## config.mk

```make
export PLATFORM = ihp-sg13g2
export DESIGN_NAME = pc_branch_sequencer
export DESIGN_NICKNAME = d
export VERILOG_FILES = /design/src/rtl/cpu_pkg.sv /design/src/rtl/pc_branch_sequencer.sv
export SDC_FILE = /design/constraint.sdc
export NUM_CORES = 1
export LEC_CHECK = 0
export ABC_AREA = 1
export BUFFER_PORTS_ARGS = -buffer_cell sg13g2_buf_2
export CORE_AREA = 22 22 122 125
export DETAILED_ROUTE_END_ITERATION = 8
export DIE_AREA = 0 0 144 147
export GPL_ROUTABILITY_DRIVEN = 0
export PLACE_DENSITY = 0.9
export SLEW_MARGIN = 40
export SYNTH_ARGS = -nofsm -noshare
export SYNTH_HDL_FRONTEND = slang
export SYNTH_SLANG_ARGS = --single-unit
```

## constraint.sdc

```tcl
create_clock -name clk -period 2.7 [get_ports clk]
set_clock_uncertainty 0.2 [all_clocks]
set_input_delay 0.675 -clock clk [delete_from_list [all_inputs] [get_ports clk]]
set_output_delay 0.675 -clock clk [all_outputs]
set_load 0.05 [all_outputs]
```

## src/rtl/cpu_pkg.sv

```systemverilog
// Shared definitions for the program-counter / branch sequencer.
//   seq_state_t : sequencer FSM states
//   RESET_PC    : default PC loaded on reset
//   INSTR_BYTES : default sequential fetch increment (also the target alignment)
package cpu_pkg;

  typedef enum logic [1:0] {
    BOOT     = 2'd0,
    RUN      = 2'd1,
    REDIRECT = 2'd2,
    FAULT    = 2'd3
  } seq_state_t;

  localparam logic [31:0] RESET_PC    = 32'h0000_0000;
  localparam int unsigned INSTR_BYTES = 4;

endpackage

```

## src/rtl/pc_branch_sequencer.sv

```systemverilog
// Program-counter owner. Issues IMEM fetch requests and applies branch
// resolutions coming from the EX-stage branch adder.
//
// Handshakes (both valid/ready): a transfer happens in a cycle where valid and
// ready are both high. Once fetch_valid rises, fetch_pc is held until
// fetch_ready, unless a taken branch redirects; stall never retracts a pending
// request. br_ready is high only in RUN, so accept = br_valid & br_ready.
//
// Ports:
//   clk, rst_n        clock, asynchronous active-low reset
//   br_valid/br_ready branch resolution handshake
//   br_target         branch target (adder sum)
//   br_zero           operands-equal flag
//   br_is_bne         1 = BNE (taken on !zero), 0 = BEQ (taken on zero)
//   stall             blocks issue of new fetch requests
//   fetch_valid/fetch_ready/fetch_pc  IMEM request port
//   flush             one-cycle pulse after a taken branch: discard IF/ID
//   misalign_err      sticky: taken branch to a misaligned target
//   taken_cnt         saturating count of accepted taken aligned branches
//   dbg_state         current FSM state (seq_state_t encoding)
module pc_branch_sequencer
  import cpu_pkg::*;
#(
  parameter int unsigned     XLEN        = 32,
  parameter logic [XLEN-1:0] RESET_PC    = XLEN'(cpu_pkg::RESET_PC),
  parameter int unsigned     INSTR_BYTES = cpu_pkg::INSTR_BYTES,
  parameter int unsigned     CNT_W       = 16
) (
  input  logic             clk,
  input  logic             rst_n,
  input  logic             br_valid,
  input  logic [XLEN-1:0]  br_target,
  input  logic             br_zero,
  input  logic             br_is_bne,
  output logic             br_ready,
  input  logic             stall,
  output logic             fetch_valid,
  output logic [XLEN-1:0]  fetch_pc,
  input  logic             fetch_ready,
  output logic             flush,
  output logic             misalign_err,
  output logic [CNT_W-1:0] taken_cnt,
  output logic [1:0]       dbg_state
);

  seq_state_t       state_q, state_d;
  logic [XLEN-1:0]  pc_q, pc_d;
  logic             pend_q, pend_d;   // request presented last cycle, not yet accepted
  logic             flush_q, flush_d;
  logic             err_q, err_d;
  logic [CNT_W-1:0] cnt_q, cnt_d;

  logic taken;
  logic aligned;

  // BEQ taken on zero, BNE taken on !zero.
  assign taken   = br_valid & (br_zero ^ br_is_bne);
  assign aligned = (br_target % XLEN'(INSTR_BYTES)) == '0;

  always_comb begin
    state_d     = state_q;
    pc_d        = pc_q;
    pend_d      = 1'b0;
    flush_d     = 1'b0;
    err_d       = err_q;
    cnt_d       = cnt_q;
    br_ready    = 1'b0;
    fetch_valid = 1'b0;
    case (state_q)
      BOOT:     state_d = RUN;
      RUN: begin
        br_ready    = 1'b1;
        fetch_valid = ~stall | pend_q;
        if (taken) begin
          // Redirect wins over a simultaneous fetch handshake: the fetched
          // instruction is flushed and the pc does not step.
          flush_d = 1'b1;
          if (aligned) begin
            pc_d    = br_target;
            state_d = REDIRECT;
            if (cnt_q != '1) cnt_d = cnt_q + 1'b1;
          end else begin
            err_d   = 1'b1;
            state_d = FAULT;
          end
        end else if (fetch_valid && fetch_ready) begin
          pc_d = pc_q + XLEN'(INSTR_BYTES);
        end else begin
          pend_d = fetch_valid;
        end
      end
      REDIRECT: state_d = RUN;
      FAULT:    state_d = FAULT;
      default:  state_d = BOOT;
    endcase
  end

  always_ff @(posedge clk or negedge rst_n) begin
    if (!rst_n) begin
      state_q <= BOOT;
      pc_q    <= RESET_PC;
      pend_q  <= 1'b0;
      flush_q <= 1'b0;
      err_q   <= 1'b0;
      cnt_q   <= '0;
    end else begin
      state_q <= state_d;
      pc_q    <= pc_d;
      pend_q  <= pend_d;
      flush_q <= flush_d;
      err_q   <= err_d;
      cnt_q   <= cnt_d;
    end
  end

  assign fetch_pc     = pc_q;
  assign flush        = flush_q;
  assign misalign_err = err_q;
  assign taken_cnt    = cnt_q;
  assign dbg_state    = state_q;

endmodule
```

### After elaboration in Yosys (flattened, before gate mapping)

Cells that the tools add are included.

| cells by class | value |
|---|---|
| reduce and logical (&&, ||, !) cells | 8 |
| add/subtract/negate cells | 2 |
| bitwise gates (word level) | 5 |
| equality and inequality tests | 6 |
| muxes and demuxes | 13 |

Operators with widths:

| operator | count |
|---|---|
| $mux 32 | 3 |
| $add 32x3->32 const B | 1 |
| $logic_not 32->1 | 1 |
| $add 16x1->16 const B | 1 |
| $ne 16x16->1 const B | 1 |
| $mux 1 | 8 |
| $pmux 2 s3 | 1 |
| $reduce_and 3->1 | 2 |
| $eq 2x2->1 const B | 2 |
| $reduce_and 4->1 | 1 |
| $eq 2x1->1 const B | 1 |
| $logic_not 2->1 | 1 |
| $mux 2 | 1 |
| $ne 2x1->1 const B | 1 |
| $ne 2x2->1 const B | 1 |
| $not 1->1 | 2 |
| $reduce_bool 2->1 | 1 |
| $reduce_or 2->1 | 1 |
| $and 1x1->1 | 1 |
| $logic_and 1x1->1 | 1 |
| $or 1x1->1 | 1 |
| $xor 1x1->1 | 1 |

| word-level totals | value |
|---|---|
| flip-flop bits (word level) | 53 |
| output and inout port bits | 54 |
| bits of input ports | 39 |
| logic and storage cells | 40 |

### Logic depth before layout (Yosys ltp)

Gate-level depths: netlist (run 1).

| depth | value |
|---|---|
| depth in word-level cells | 6 |
| mapped depth | 21 |
| depth with buffers taken out | 21 |

### Worst setup path before layout (run 1)

OpenSTA, ideal clock, no wires.

| timing | value |
|---|---|
| kind | reg2reg |
| from | register pc_q[3] (netlist: fetch_pc[3]) |
| to | register pc_q[29] (netlist: fetch_pc[29]) |
| data arrival time | 2.314 ns |
| library setup time | 0.123 ns |
| slack | 0.062 ns |
| buffers on the path | 0 |
| required time | 2.377 ns |
| clock period less this slack | 2.638 ns |
| cell stages (with the launch flop) | 15 |
| cells stage by stage | dfrbpq_1 -> nand2_2 -> nor3_2 -> nand4_1 -> nor3_2 -> nand4_1 -> nor3_2 -> nand4_1 -> nor3_2 -> nand4_1 -> nor3_2 -> nand2_1 -> xnor2_1 -> nor2_2 -> o21ai_1 |

| on the way | value |
|---|---|
| word-level cells in the longest chain between the ends | 3 |

Ends and longest elaborated chain:

| element | RTL line | text |
|---|---|---|
| start: declaration | pc_branch_sequencer.sv:47 | `logic [XLEN-1:0] pc_q, pc_d;` |
| start signal: assignment | pc_branch_sequencer.sv:108 | `pc_q <= pc_d;` |
| $add 32x3->32 | pc_branch_sequencer.sv:87 | `pc_d = pc_q + XLEN'(INSTR_BYTES);` |
| $mux 32 | pc_branch_sequencer.sv:86 | `end else if (fetch_valid && fetch_ready) begin` |
| $mux 32 | pc_branch_sequencer.sv:74 | `if (taken) begin` |

Every way passes these cells. The select of a mux whose other input is x is not followed.
A chain may end at the register's enable or synchronous reset.

### Final worst setup path (run 1)

| timing | value |
|---|---|
| from | register pc_q[3] (netlist: fetch_pc[3]) |
| to | register pc_q[28] (netlist: fetch_pc[28]) |

Same word-level chain as after synthesis.

==> results.py, run 1 <==
metrics = {
    "status": {
        "status": "completed",
    },
    "pwr": {
        "p_leak_nw": 271,
        "switchingPower_uw": 400,
        "power_density_nw_per_um2": 270,
        "finalPower_mw": 1.71,
        "p_int_mw": 1.31,
        "ir_worst_vdd_v": 0.00609,
        "sw_frac_of_total": 0.233,
        "combPwrFrac": 0.166,
        "seqPwrFrac": 0.661,
        "pwr-share-clk": 0.173,
    },
    "critical_path": {
        "cp_top_family": "simple AND/OR/NAND/NOR gates",
        "crit_end": "fetch_pc[28]",
        "worst-path-buf-inv": 1,
        "startpoint": "fetch_pc[3]",
        "regToRegStartpoint": "fetch_pc[3]",
        "path_common_cell": "nor3_2",
        "worstSetupPathType": "flip-flop to flip-flop",
        "reg2reg_slack_ns": 0.14,
        "path_cells": "nand2_2 -> nor3_2 -> nand4_1 -> nor3_2 -> nand4_1 -> nor3_2 -> nand4_1 -> nor3_2 -> nand4_1 -> nor3_2 -> buf_1 -> a21oi_1 -> nand3b_1 -> a21oi_2",
        "end_kind": "flip-flop",
        "r2r_cells": 14,
        "rr_endpoint": "fetch_pc[28]",
        "cpPeakStageDelay_ns": 0.24,
        "startpoint_type": "flip-flop",
        "required_ns": 2.62,
        "worstPathArrival_ns": 2.47,
        "path_depth": 14,
        "critPathMaxFanout": 6,
        "crit_slowest_cell": "nand4_1",
    },
    "placed_design": {
        "dpl-instance-area_um2": 6050,
        "detailedPlace.worstSlack_ns": -0.134,
        "io_buffers": 92,
        "dp.cells": 450,
        "place_hpwl_um": 9270,
    },
    "sta": {
        "whs_ns": 0.0770,
        "drv_fanout": 0,
        "worst_slew_pin_slew_ns": 0.230,
        "drv_slew": 0,
        "post-route-min-period_ns": 2.56,
        "setup_ws_ns": 0.143,
        "hold_violations": 0,
        "setup_viol_count_final": 0,
        "period_share": 0.947,
        "fmax_mhz": 391,
        "slew_headroom": 0.908,
    },
    "floorplan": {
        "nWellTaps": 0,
        "core_area_um2": 10200,
        "die_area_um2": 21200,
        "start_util": 0.501,
        "ios": 93,
        "fp.dieW_um": 144,
        "die_y_um": 147,
        "rows": 27,
    },
    "detailed_routing": {
        "drt_iter0_markers": 238,
        "num_vias": 2803,
        "routed_wl_um": 11800,
        "vias_per_cell": 5.83,
        "ant_nets": 0,
        "wl_per_cell_um": 24.6,
        "first_pass_iters": 4,
        "drc": 0,
    },
    "global_routing": {
        "grt_pass1_wl_um": 18000,
        "grt_max_degree": 9,
        "grt_overflow": 0,
        "grt_pass1_vias": 2721,
        "grt_usage": 0.0757,
        "antenna_found_initial": 0,
    },
    "finish": {
        "syn_to_final_growth_pct": 24.2,
        "fin_area_um2": 6350,
        "fin_nets": 519,
        "final_cells": 481,
        "nFillCells": 551,
        "drive_gt1_frac": 0.233,
        "diodes": 0,
    },
    "synth": {
        "ys.flop_type": "dfrbpq_1",
        "synth-xor-area-share": 0.0625,
        "synthSimpleGateAreaFrac": 0.200,
        "ys_types": 24,
        "post_synth.cell_area_avg_um2": 14.9,
        "yosys_warnings": 1,
        "yosys.area.top_type": "dfrbpq_1",
        "ys_seq_elements": 53,
        "synth.most_common_cell": "inv_1",
        "syn_inst": 343,
        "yosysSeqAreaShare": 0.508,
        "synth_compound_gate_area_share": 0.155,
        "syn_nets": 382,
        "post_synth_mux_area_share": 0,
        "yosys-top-cells-count": "inv_1, dfrbpq_1, nand2_1",
        "syn_area_um2": 5110,
        "synth_comb_area_leader": "simple AND/OR/NAND/NOR gates",
        "synth_area_leaders": "dfrbpq_1, nand2_1, xnor2_1",
        "yosys.area.top_type_share": 0.508,
    },
    "clocking": {
        "cts_buffer_depth": 2,
        "cts.sinks": 53,
        "holdBufCountCts": 0,
        "cts_tree": "built",
        "cts_buffers": 9,
        "clockRootBuffer": "buf_4",
        "insertion_delay_ns": 0.24,
        "cts.clk_slew.worst_paths_ns": 0.05,
        "cts-htree-levels": 3,
    },
    "job": {
        "drv_cap": 0,
    },
    "hold_path": {
        "hp-class": "flip-flop to flip-flop",
    },
}
[cell usage in the layout (no fill, tap or decap), types with 2 or more instances in the layout]
| cell | count |
|---|---|
| a21o_1 | 11 |
| inv_1 | 57 |
| nand4_1 | 6 |
| a22oi_1 | 9 |
| dfrbpq_1 | 50 |
| xnor2_1 | 21 |
| buf_1 | 46 |
| nor2b_1 | 4 |
| nand3_1 | 8 |
| a21oi_1 | 27 |
| dfrbpq_2 | 3 |
| o21ai_1 | 33 |
| nand2_1 | 46 |
| nor2_1 | 32 |
| nor3_1 | 9 |
| buf_2 | 92 |
| and3_1 | 2 |
| nand2b_1 | 4 |
| nor3_2 | 5 |
| buf_4 | 9 |
[routing by layer]
layer   up-vias  wire length [um]  track usage
Metal1     1432                 -            -
Metal2     1262              6260        0.205
Metal3      109              4900        0.108
Metal4        0               670      0.00333
Metal5        -                 0            0
[cell families (layout without fill, tap and decap cells)]
| group | Yosys count | in the layout |
|---|---|---|
| AND/OR/NAND/NOR | 121 | 121 |
| AO/OA/AOI/OAI | 81 | 81 |
| buffers and inverters | 66 | 204 |
| flip-flops | 53 | 53 |
| XOR/XNOR | 22 | 22 |
[layout make-up]
cell class	count	area, um2	area share
repair buffers	138	1170	0.184
multi-input cells	224	2140	0.336
flip-flops and latches	53	2600	0.410
clock inverters	3	16.3	0.00257
clock buffers	9	131	0.0206
inverters	54	294	0.0463
[timing repair]
item	4_1_cts	5_1_grt
setup buffers	7	12
endpoints found under the hold margin	0	0
endpoints found under the setup margin	6	7
pin swaps	4	9
gates resized for setup	0	4
[flip-flops by register name, summed over array words and instances, names as in the netlist]
name          count
misalign_err      1
dbg_state         2
pend_q            1
flush             1
taken_cnt        16
fetch_pc         32
[how the worst min path moves through the flow]
stage	startpoint	to	slack (ns)	depth (start not counted)
6_report	fetch_pc[1]	fetch_pc[1]	0.08	1
5_1_grt	fetch_pc[1]	fetch_pc[1]	0.08	1
4_1_cts	fetch_pc[1]	fetch_pc[1]	0.08	1
3_5_place_dp	fetch_pc[1]	fetch_pc[1]	0.07	1
3_3_place_gp	fetch_pc[1]	fetch_pc[1]	0.07	1
2_1_floorplan	dbg_state[0]	dbg_state[1]	0.06	2
[worst reg2reg max path: stages, from the launching register on]
cell and delay [ns]:
dfrbpq_2 0.20, nand2_2 0.07, nor3_2 0.12, nand4_1 0.24, nor3_2 0.16, nand4_1 0.18, nor3_2 0.16, nand4_1 0.17
nor3_2 0.17, nand4_1 0.18, nor3_2 0.19, buf_1 0.12, a21oi_1 0.07, nand3b_1 0.14, a21oi_2 0.09
[metrics by stage]
| step | util | setup TNS [ns] |
|---|---|---|
| 6_report | 0.623 | 0 |
| 5_1_grt | 0.623 | -0.107 |
| 4_1_cts | 0.613 | 0 |
| 3_5_place_dp | 0.594 | -0.363 |
| 3_3_place_gp | 0.594 | 0 |
| 2_1_floorplan | - | 0 |
[power groups by stage]
stage,clock (mW),combinational [mW],sequential [mW]
final,0.297,0.285,1.13
after floorplan,0,0.0805,1.23
after global routing,0.335,0.306,1.14
after CTS,0.303,0.280,1.13
after detailed placement,0,0.278,1.14
after global placement,0,0.273,1.14
Power figures use the tool's default switching activity.
==> inputs of run 2 (changes only) <==
--- a/config.mk
+++ b/config.mk
@@ -7,11 +7,11 @@
 export LEC_CHECK = 0
 export ABC_AREA = 1
 export BUFFER_PORTS_ARGS = -buffer_cell sg13g2_buf_2
-export CORE_AREA = 22 22 122 125
+export CORE_AREA = 22 22 130 133
 export DETAILED_ROUTE_END_ITERATION = 8
-export DIE_AREA = 0 0 144 147
+export DIE_AREA = 0 0 152 155
 export GPL_ROUTABILITY_DRIVEN = 0
-export PLACE_DENSITY = 0.9
+export PLACE_DENSITY = 0.8
 export SLEW_MARGIN = 40
 export SYNTH_ARGS = -nofsm -noshare
 export SYNTH_HDL_FRONTEND = slang
==> results.py, run 2 (synthesis gave the netlist of run 1 again) <==
metrics = {
    "sta": {
        "drv_slew": 0,
        "setup_ws_ns": 0.191,
        "setup_viol_count_final": 0,
        "drv_fanout": 0,
        "worst_slew_pin_slew_ns": 0.231,
        "hold_violations": 0,
        "post-route-min-period_ns": 2.51,
        "period_share": 0.929,
        "fmax_mhz": 399,
        "slew_headroom": 0.908,
    },
    "pwr": {
        "ir_worst_vdd_v": 0.00338,
        "power_density_nw_per_um2": 271,
        "finalPower_mw": 1.71,
        "p_leak_nw": 369,
    },
    "floorplan": {
        "ios": 93,
        "fp.dieW_um": 152,
        "die_area_um2": 23600,
        "start_util": 0.433,
        "rows": 29,
        "nWellTaps": 0,
        "die_y_um": 155,
        "core_area_um2": 11800,
    },
    "finish": {
        "diodes": 0,
        "nFillCells": 705,
        "fin_nets": 512,
        "drive_gt1_frac": 0.234,
        "syn_to_final_growth_pct": 23.4,
        "mostFrequentLayoutCells": "buf_2, inv_1, dfrbpq_1, nand2_1, buf_1",
        "final_common_cell": "buf_2",
        "largest_reg_flops": 32,
    },
    "global_routing": {
        "grt_overflow": 0,
        "grt_busiest_layer": "Metal2",
        "grtUsagemetal2": 0.175,
        "antenna_found_initial": 0,
        "grt_usage": 0.0686,
        "grt_util_metal4": 0.00218,
        "grt_pass1_wl_um": 18200,
        "grtUsagemetal3": 0.106,
        "grt_max_degree": 9,
        "grt_pass1_vias": 2779,
    },
    "detailed_routing": {
        "wl_per_cell_um": 24.9,
        "routed_wl_um": 11800,
        "num_vias": 2653,
        "drc": 0,
        "first_pass_iters": 4,
        "vias_per_cell": 5.60,
        "drt_iter0_markers": 159,
        "ant_nets": 0,
    },
    "clocking": {
        "insertion_delay_ns": 0.23,
        "cts_tree": "built",
        "cts_buffers": 9,
        "holdBufCountCts": 0,
        "cts-htree-levels": 3,
        "cts.sinks": 53,
        "clockRootBuffer": "buf_4",
        "cts_buffer_depth": 2,
        "cts.clk_slew.worst_paths_ns": 0.05,
    },
    "placed_design": {
        "detailedPlace.worstSlack_ns": -0.144,
        "place_hpwl_um": 9610,
        "io_buffers": 92,
    },
    "hold_path": {
        "hp-class": "flip-flop to flip-flop",
        "min_from": "fetch_pc[1]",
    },
    "critical_path": {
        "r2r_cells": 17,
        "worstPathArrival_ns": 2.42,
        "reg2reg_slack_ns": 0.19,
        "crit_end": "fetch_pc[31]",
        "regToRegStartpoint": "fetch_pc[3]",
        "worstSetupPathType": "flip-flop to flip-flop",
        "startpoint_type": "flip-flop",
        "startpoint": "fetch_pc[3]",
        "rr_endpoint": "fetch_pc[31]",
        "required_ns": 2.61,
        "end_kind": "flip-flop",
        "critPathMaxFanout": 7,
    },
    "status": {
        "status": "completed",
    },
    "job": {
        "drv_cap": 0,
    },
}
-- run 2: changes by cell type in the layout (fill, tap and decap cells not counted) --
cell / before / now
a21oi_1: 27 / 28
a21oi_2: 1 / 0
buf_1: 46 / 36
buf_2: 92 / 94
buf_8: 0 / 1
dfrbpq_1: 50 / 53
dfrbpq_2: 3 / 0
-- run 2: timing repair --
item | 4_1_cts | 5_1_grt
pin swaps | 4 | 6
gates resized for setup | 0 | 0
setup endpoints to repair | 6 | 7
setup buffers | 3 | 7
cloned | 0 | 0
-- run 2: power breakdown --
part / switching, mW / internal [mW] / total (mW)
logic: 0.194 / 0.0865 / 0.280
clock network: 0.167 / 0.126 / 0.294
registers: 0.0361 / 1.10 / 1.13
-- run 2: area by class of cell --
cell class / count / area [um2] / area share
multi-input cells: 224 / 2130 / 0.338
clock inverters: 3 / 16.3 / 0.00259
repair buffers: 131 / 1140 / 0.180
inverters: 54 / 294 / 0.0466
flip-flops and latches: 53 / 2600 / 0.412
clock buffers: 9 / 131 / 0.0207
-- run 2: per-stage QoR --
stage,area [um2],hold slack (ns),TNS (ns),utilization,cells
floorplan,5110,0.0565,0,-,343
global placement,6070,0.0654,0,0.515,452
detailed placement,6070,0.0663,-0.558,0.515,452
CTS,6250,0.0809,0,0.530,467
global route,6310,0.0876,-0.0398,0.535,474
finish,6310,0.0807,0,0.535,474
-- run 2: metal layers --
metal   wire, um  up-vias
Metal5         0        -
Metal4       344        0
Metal3      5210       50
Metal2      6230     1186
Metal1         -     1417
-- run 2: how the worst min path moves through the flow --
stage,endpoint,cells past startpoint,slack (ns)
finish,fetch_pc[1],1,0.08
global route,fetch_pc[1],1,0.09
CTS,fetch_pc[0],1,0.08
detailed placement,fetch_pc[0],1,0.07
global placement,fetch_pc[1],1,0.07
floorplan,dbg_state[1],2,0.06
-- run 2: critical path: stages (launching register included) --
cell,delay [ns]
dfrbpq_1,0.22
nand2_2,0.09
nor3_2,0.10
nand4_1,0.14
buf_2,0.11
nor3_2,0.14
nand4_1,0.18
nor3_2,0.14
nand4_1,0.15
nor3_2,0.17
nand4_1,0.17
nor3_2,0.15
buf_8,0.11
nand3_1,0.09
nand2_1,0.06
nand3_1,0.08
nand2_1,0.05
nand2_1,0.05
==> inputs of run 3 (changes only) <==
--- a/config.mk
+++ b/config.mk
@@ -5,11 +5,10 @@
 export SDC_FILE = /design/constraint.sdc
 export NUM_CORES = 1
 export LEC_CHECK = 0
-export ABC_AREA = 1
 export BUFFER_PORTS_ARGS = -buffer_cell sg13g2_buf_2
-export CORE_AREA = 22 22 130 133
+export CORE_AREA = 22 22 133 136
 export DETAILED_ROUTE_END_ITERATION = 8
-export DIE_AREA = 0 0 152 155
+export DIE_AREA = 0 0 155 158
 export GPL_ROUTABILITY_DRIVEN = 0
 export PLACE_DENSITY = 0.8
 export SLEW_MARGIN = 40
==> results.py, run 3 <==
metrics = {
    "status": {
        "status": "completed",
    },
    "pwr": {
        "pwr-share-clk": 0.143,
        "p_leak_nw": 381,
        "seqPwrFrac": 0.616,
        "ir_worst_vdd_v": 0.00378,
        "combPwrFrac": 0.242,
        "power_density_nw_per_um2": 317,
        "p_int_mw": 1.45,
        "switchingPower_uw": 604,
        "sw_frac_of_total": 0.294,
    },
    "clocking": {
        "cts.sinks": 53,
        "holdBufCountCts": 0,
        "cts_tree": "built",
        "cts.clk_slew.worst_paths_ns": 0.05,
        "cts-htree-levels": 3,
        "cts_buffer_depth": 2,
        "insertion_delay_ns": 0.23,
        "cts_resized": 0,
        "cts_buffers": 9,
        "cts_setup_buffers": 0,
        "clockRootBuffer": "buf_4",
    },
    "finish": {
        "largest_reg_flops": 32,
        "final_cells": 465,
        "diodes": 0,
        "drive_gt1_frac": 0.232,
        "mostFrequentLayoutCells": "buf_2, dfrbpq_1, o21ai_1, buf_1, inv_1",
        "syn_to_final_growth_pct": 19.7,
        "fin_nets": 503,
        "final_common_cell": "buf_2",
    },
    "sta": {
        "setup_ws_ns": 0.597,
        "post-route-min-period_ns": 2.10,
        "drv_slew": 0,
        "final.setup.tns_ns": 0,
        "whs_ns": 0.0829,
        "slew_headroom": 0.864,
        "fmax_mhz": 476,
        "drv_fanout": 0,
        "setup_viol_count_final": 0,
        "period_share": 0.779,
        "hold_violations": 0,
        "rsz0062_at_grt": "no",
        "worst_slew_pin_slew_ns": 0.340,
    },
    "detailed_routing": {
        "ant_nets": 0,
        "num_vias": 2942,
        "wl_per_cell_um": 27.5,
        "vias_per_cell": 6.33,
        "routed_wl_um": 12800,
        "drt_iter0_markers": 184,
        "drc": 0,
        "first_pass_iters": 4,
    },
    "critical_path": {
        "path_cells": "buf_2 -> xor2_1 -> and4_1 -> a21o_1 -> buf_1 -> buf_1 -> o21ai_1 -> a22oi_1",
        "worstPathArrival_ns": 2.00,
        "crit_slowest_cell": "and4_1",
        "worstSetupPathType": "input port to flip-flop",
        "end_kind": "flip-flop",
        "cpPeakStageDelay_ns": 0.33,
        "path_common_cell": "buf_1",
        "startpoint_type": "input port",
        "critPathMaxFanout": 8,
        "required_ns": 2.60,
        "reg2reg_slack_ns": 0.86,
    },
    "global_routing": {
        "grt_usage": 0.0705,
        "grt_pass1_wl_um": 19500,
        "grt_overflow": 0,
        "grt_pass1_vias": 2959,
        "antenna_found_initial": 0,
        "grt_max_degree": 9,
    },
    "hold_path": {
        "hp-class": "flip-flop to flip-flop",
    },
    "placed_design": {
        "detailedPlace.worstSlack_ns": 0.385,
        "dp.cells": 453,
        "place_hpwl_um": 10400,
        "io_buffers": 92,
    },
    "synth": {
        "ys_types": 30,
        "syn_area_um2": 5410,
        "synth_area_leaders": "dfrbpq_1, o21ai_1, a21oi_1",
        "yosys_warnings": 1,
        "yosys.area.top_type": "dfrbpq_1",
        "yosys-top-cells-count": "dfrbpq_1, o21ai_1, inv_1",
        "syn_nets": 385,
        "yosysSeqAreaShare": 0.480,
        "synth.most_common_cell": "dfrbpq_1",
        "syn_inst": 346,
        "ys.flop_type": "dfrbpq_1",
        "yosys.area.top_type_share": 0.480,
        "post_synth.cell_area_avg_um2": 15.6,
        "ys_seq_elements": 53,
    },
    "job": {
        "drv_cap": 0,
    },
    "floorplan": {
        "die_area_um2": 24500,
        "ios": 93,
        "rows": 29,
        "start_util": 0.445,
        "die_y_um": 158,
        "core_area_um2": 12200,
        "fp.dieW_um": 155,
        "nWellTaps": 0,
    },
}
[run 3: changes by cell type after synthesis, sizes merged, moves of 7 or more]
cell,change
nor2,-10
buf,+7
xnor2,-12
o21ai,+13
nand4,+7
a21oi,-10
nor4,+8
and4,+11
nand2,-25
nand3,+9
inv,-27
and2,+9
[run 3: layer usage]
| metal | up-vias | global-route usage | routed length (um) |
|---|---|---|---|
| Metal1 | 1521 | - | - |
| Metal2 | 1348 | 0.187 | 6980 |
| Metal3 | 73 | 0.104 | 5380 |
| Metal4 | 0 | 0.00193 | 448 |
| Metal5 | - | 0 | 0 |
[run 3: cells by family (layout without fill, tap and decap cells)]
group / count (synthesis) / in the layout / share of synthesized area
AO/OA/AOI/OAI: 90 / 90 / 0.165
XOR/XNOR: 16 / 16 / 0.0430
buffers and inverters: 46 / 165 / 0.0591
AND/OR/NAND/NOR: 141 / 141 / 0.252
flip-flops: 53 / 53 / 0.480
[run 3: area by class of cell]
class / count / area, um2
timing repair buffer: 126 / 1090
sequential: 53 / 2600
clock buffer: 9 / 131
multi-input combinational: 247 / 2490
inverter: 27 / 149
fill: 725 / 5680
clock inverter: 3 / 16.3
[run 3: power by group through the flow]
stage                     Clock (mW)  Sequential (mW)  Combinational, mW
final                          0.293             1.26              0.496
after detailed placement           0             1.28              0.498
after global placement             0             1.27              0.488
after floorplan                    0             1.44              0.156
after global routing           0.327             1.28              0.531
after CTS                      0.301             1.26              0.500
[run 3: critical path, delay by kind of cell]
kind	cells	cell delay, ns
XOR/XNOR	1	0.24
AO/OA/AOI/OAI	3	0.34
buffers and inverters	3	0.42
AND/OR/NAND/NOR	1	0.33
[run 3: per-stage QoR]
step / cell area (um2) / power [mW] / util
3_5_place_dp: 6330 / 1.78 / 0.520
4_1_cts: 6470 / 2.07 / 0.532
5_1_grt: 6470 / 2.14 / 0.532
6_report: 6470 / 2.05 / 0.532
3_3_place_gp: 6330 / 1.76 / 0.520
2_1_floorplan: 5410 / 1.59 / -
[run 3: path summary, 6_finish.rpt]
check | end | cells past startpoint | start
worst min-delay path | fetch_pc[0] | 1 | fetch_pc[0]
min in group asynchronous | fetch_pc[10] | 1 | rst_n
max in group asynchronous | taken_cnt[9] | 4 | rst_n
worst min register to register | fetch_pc[0] | 1 | fetch_pc[0]
worst max register to register | fetch_pc[29] | 5 | fetch_pc[2]
worst max-delay path | fetch_pc[14] | 8 | br_zero
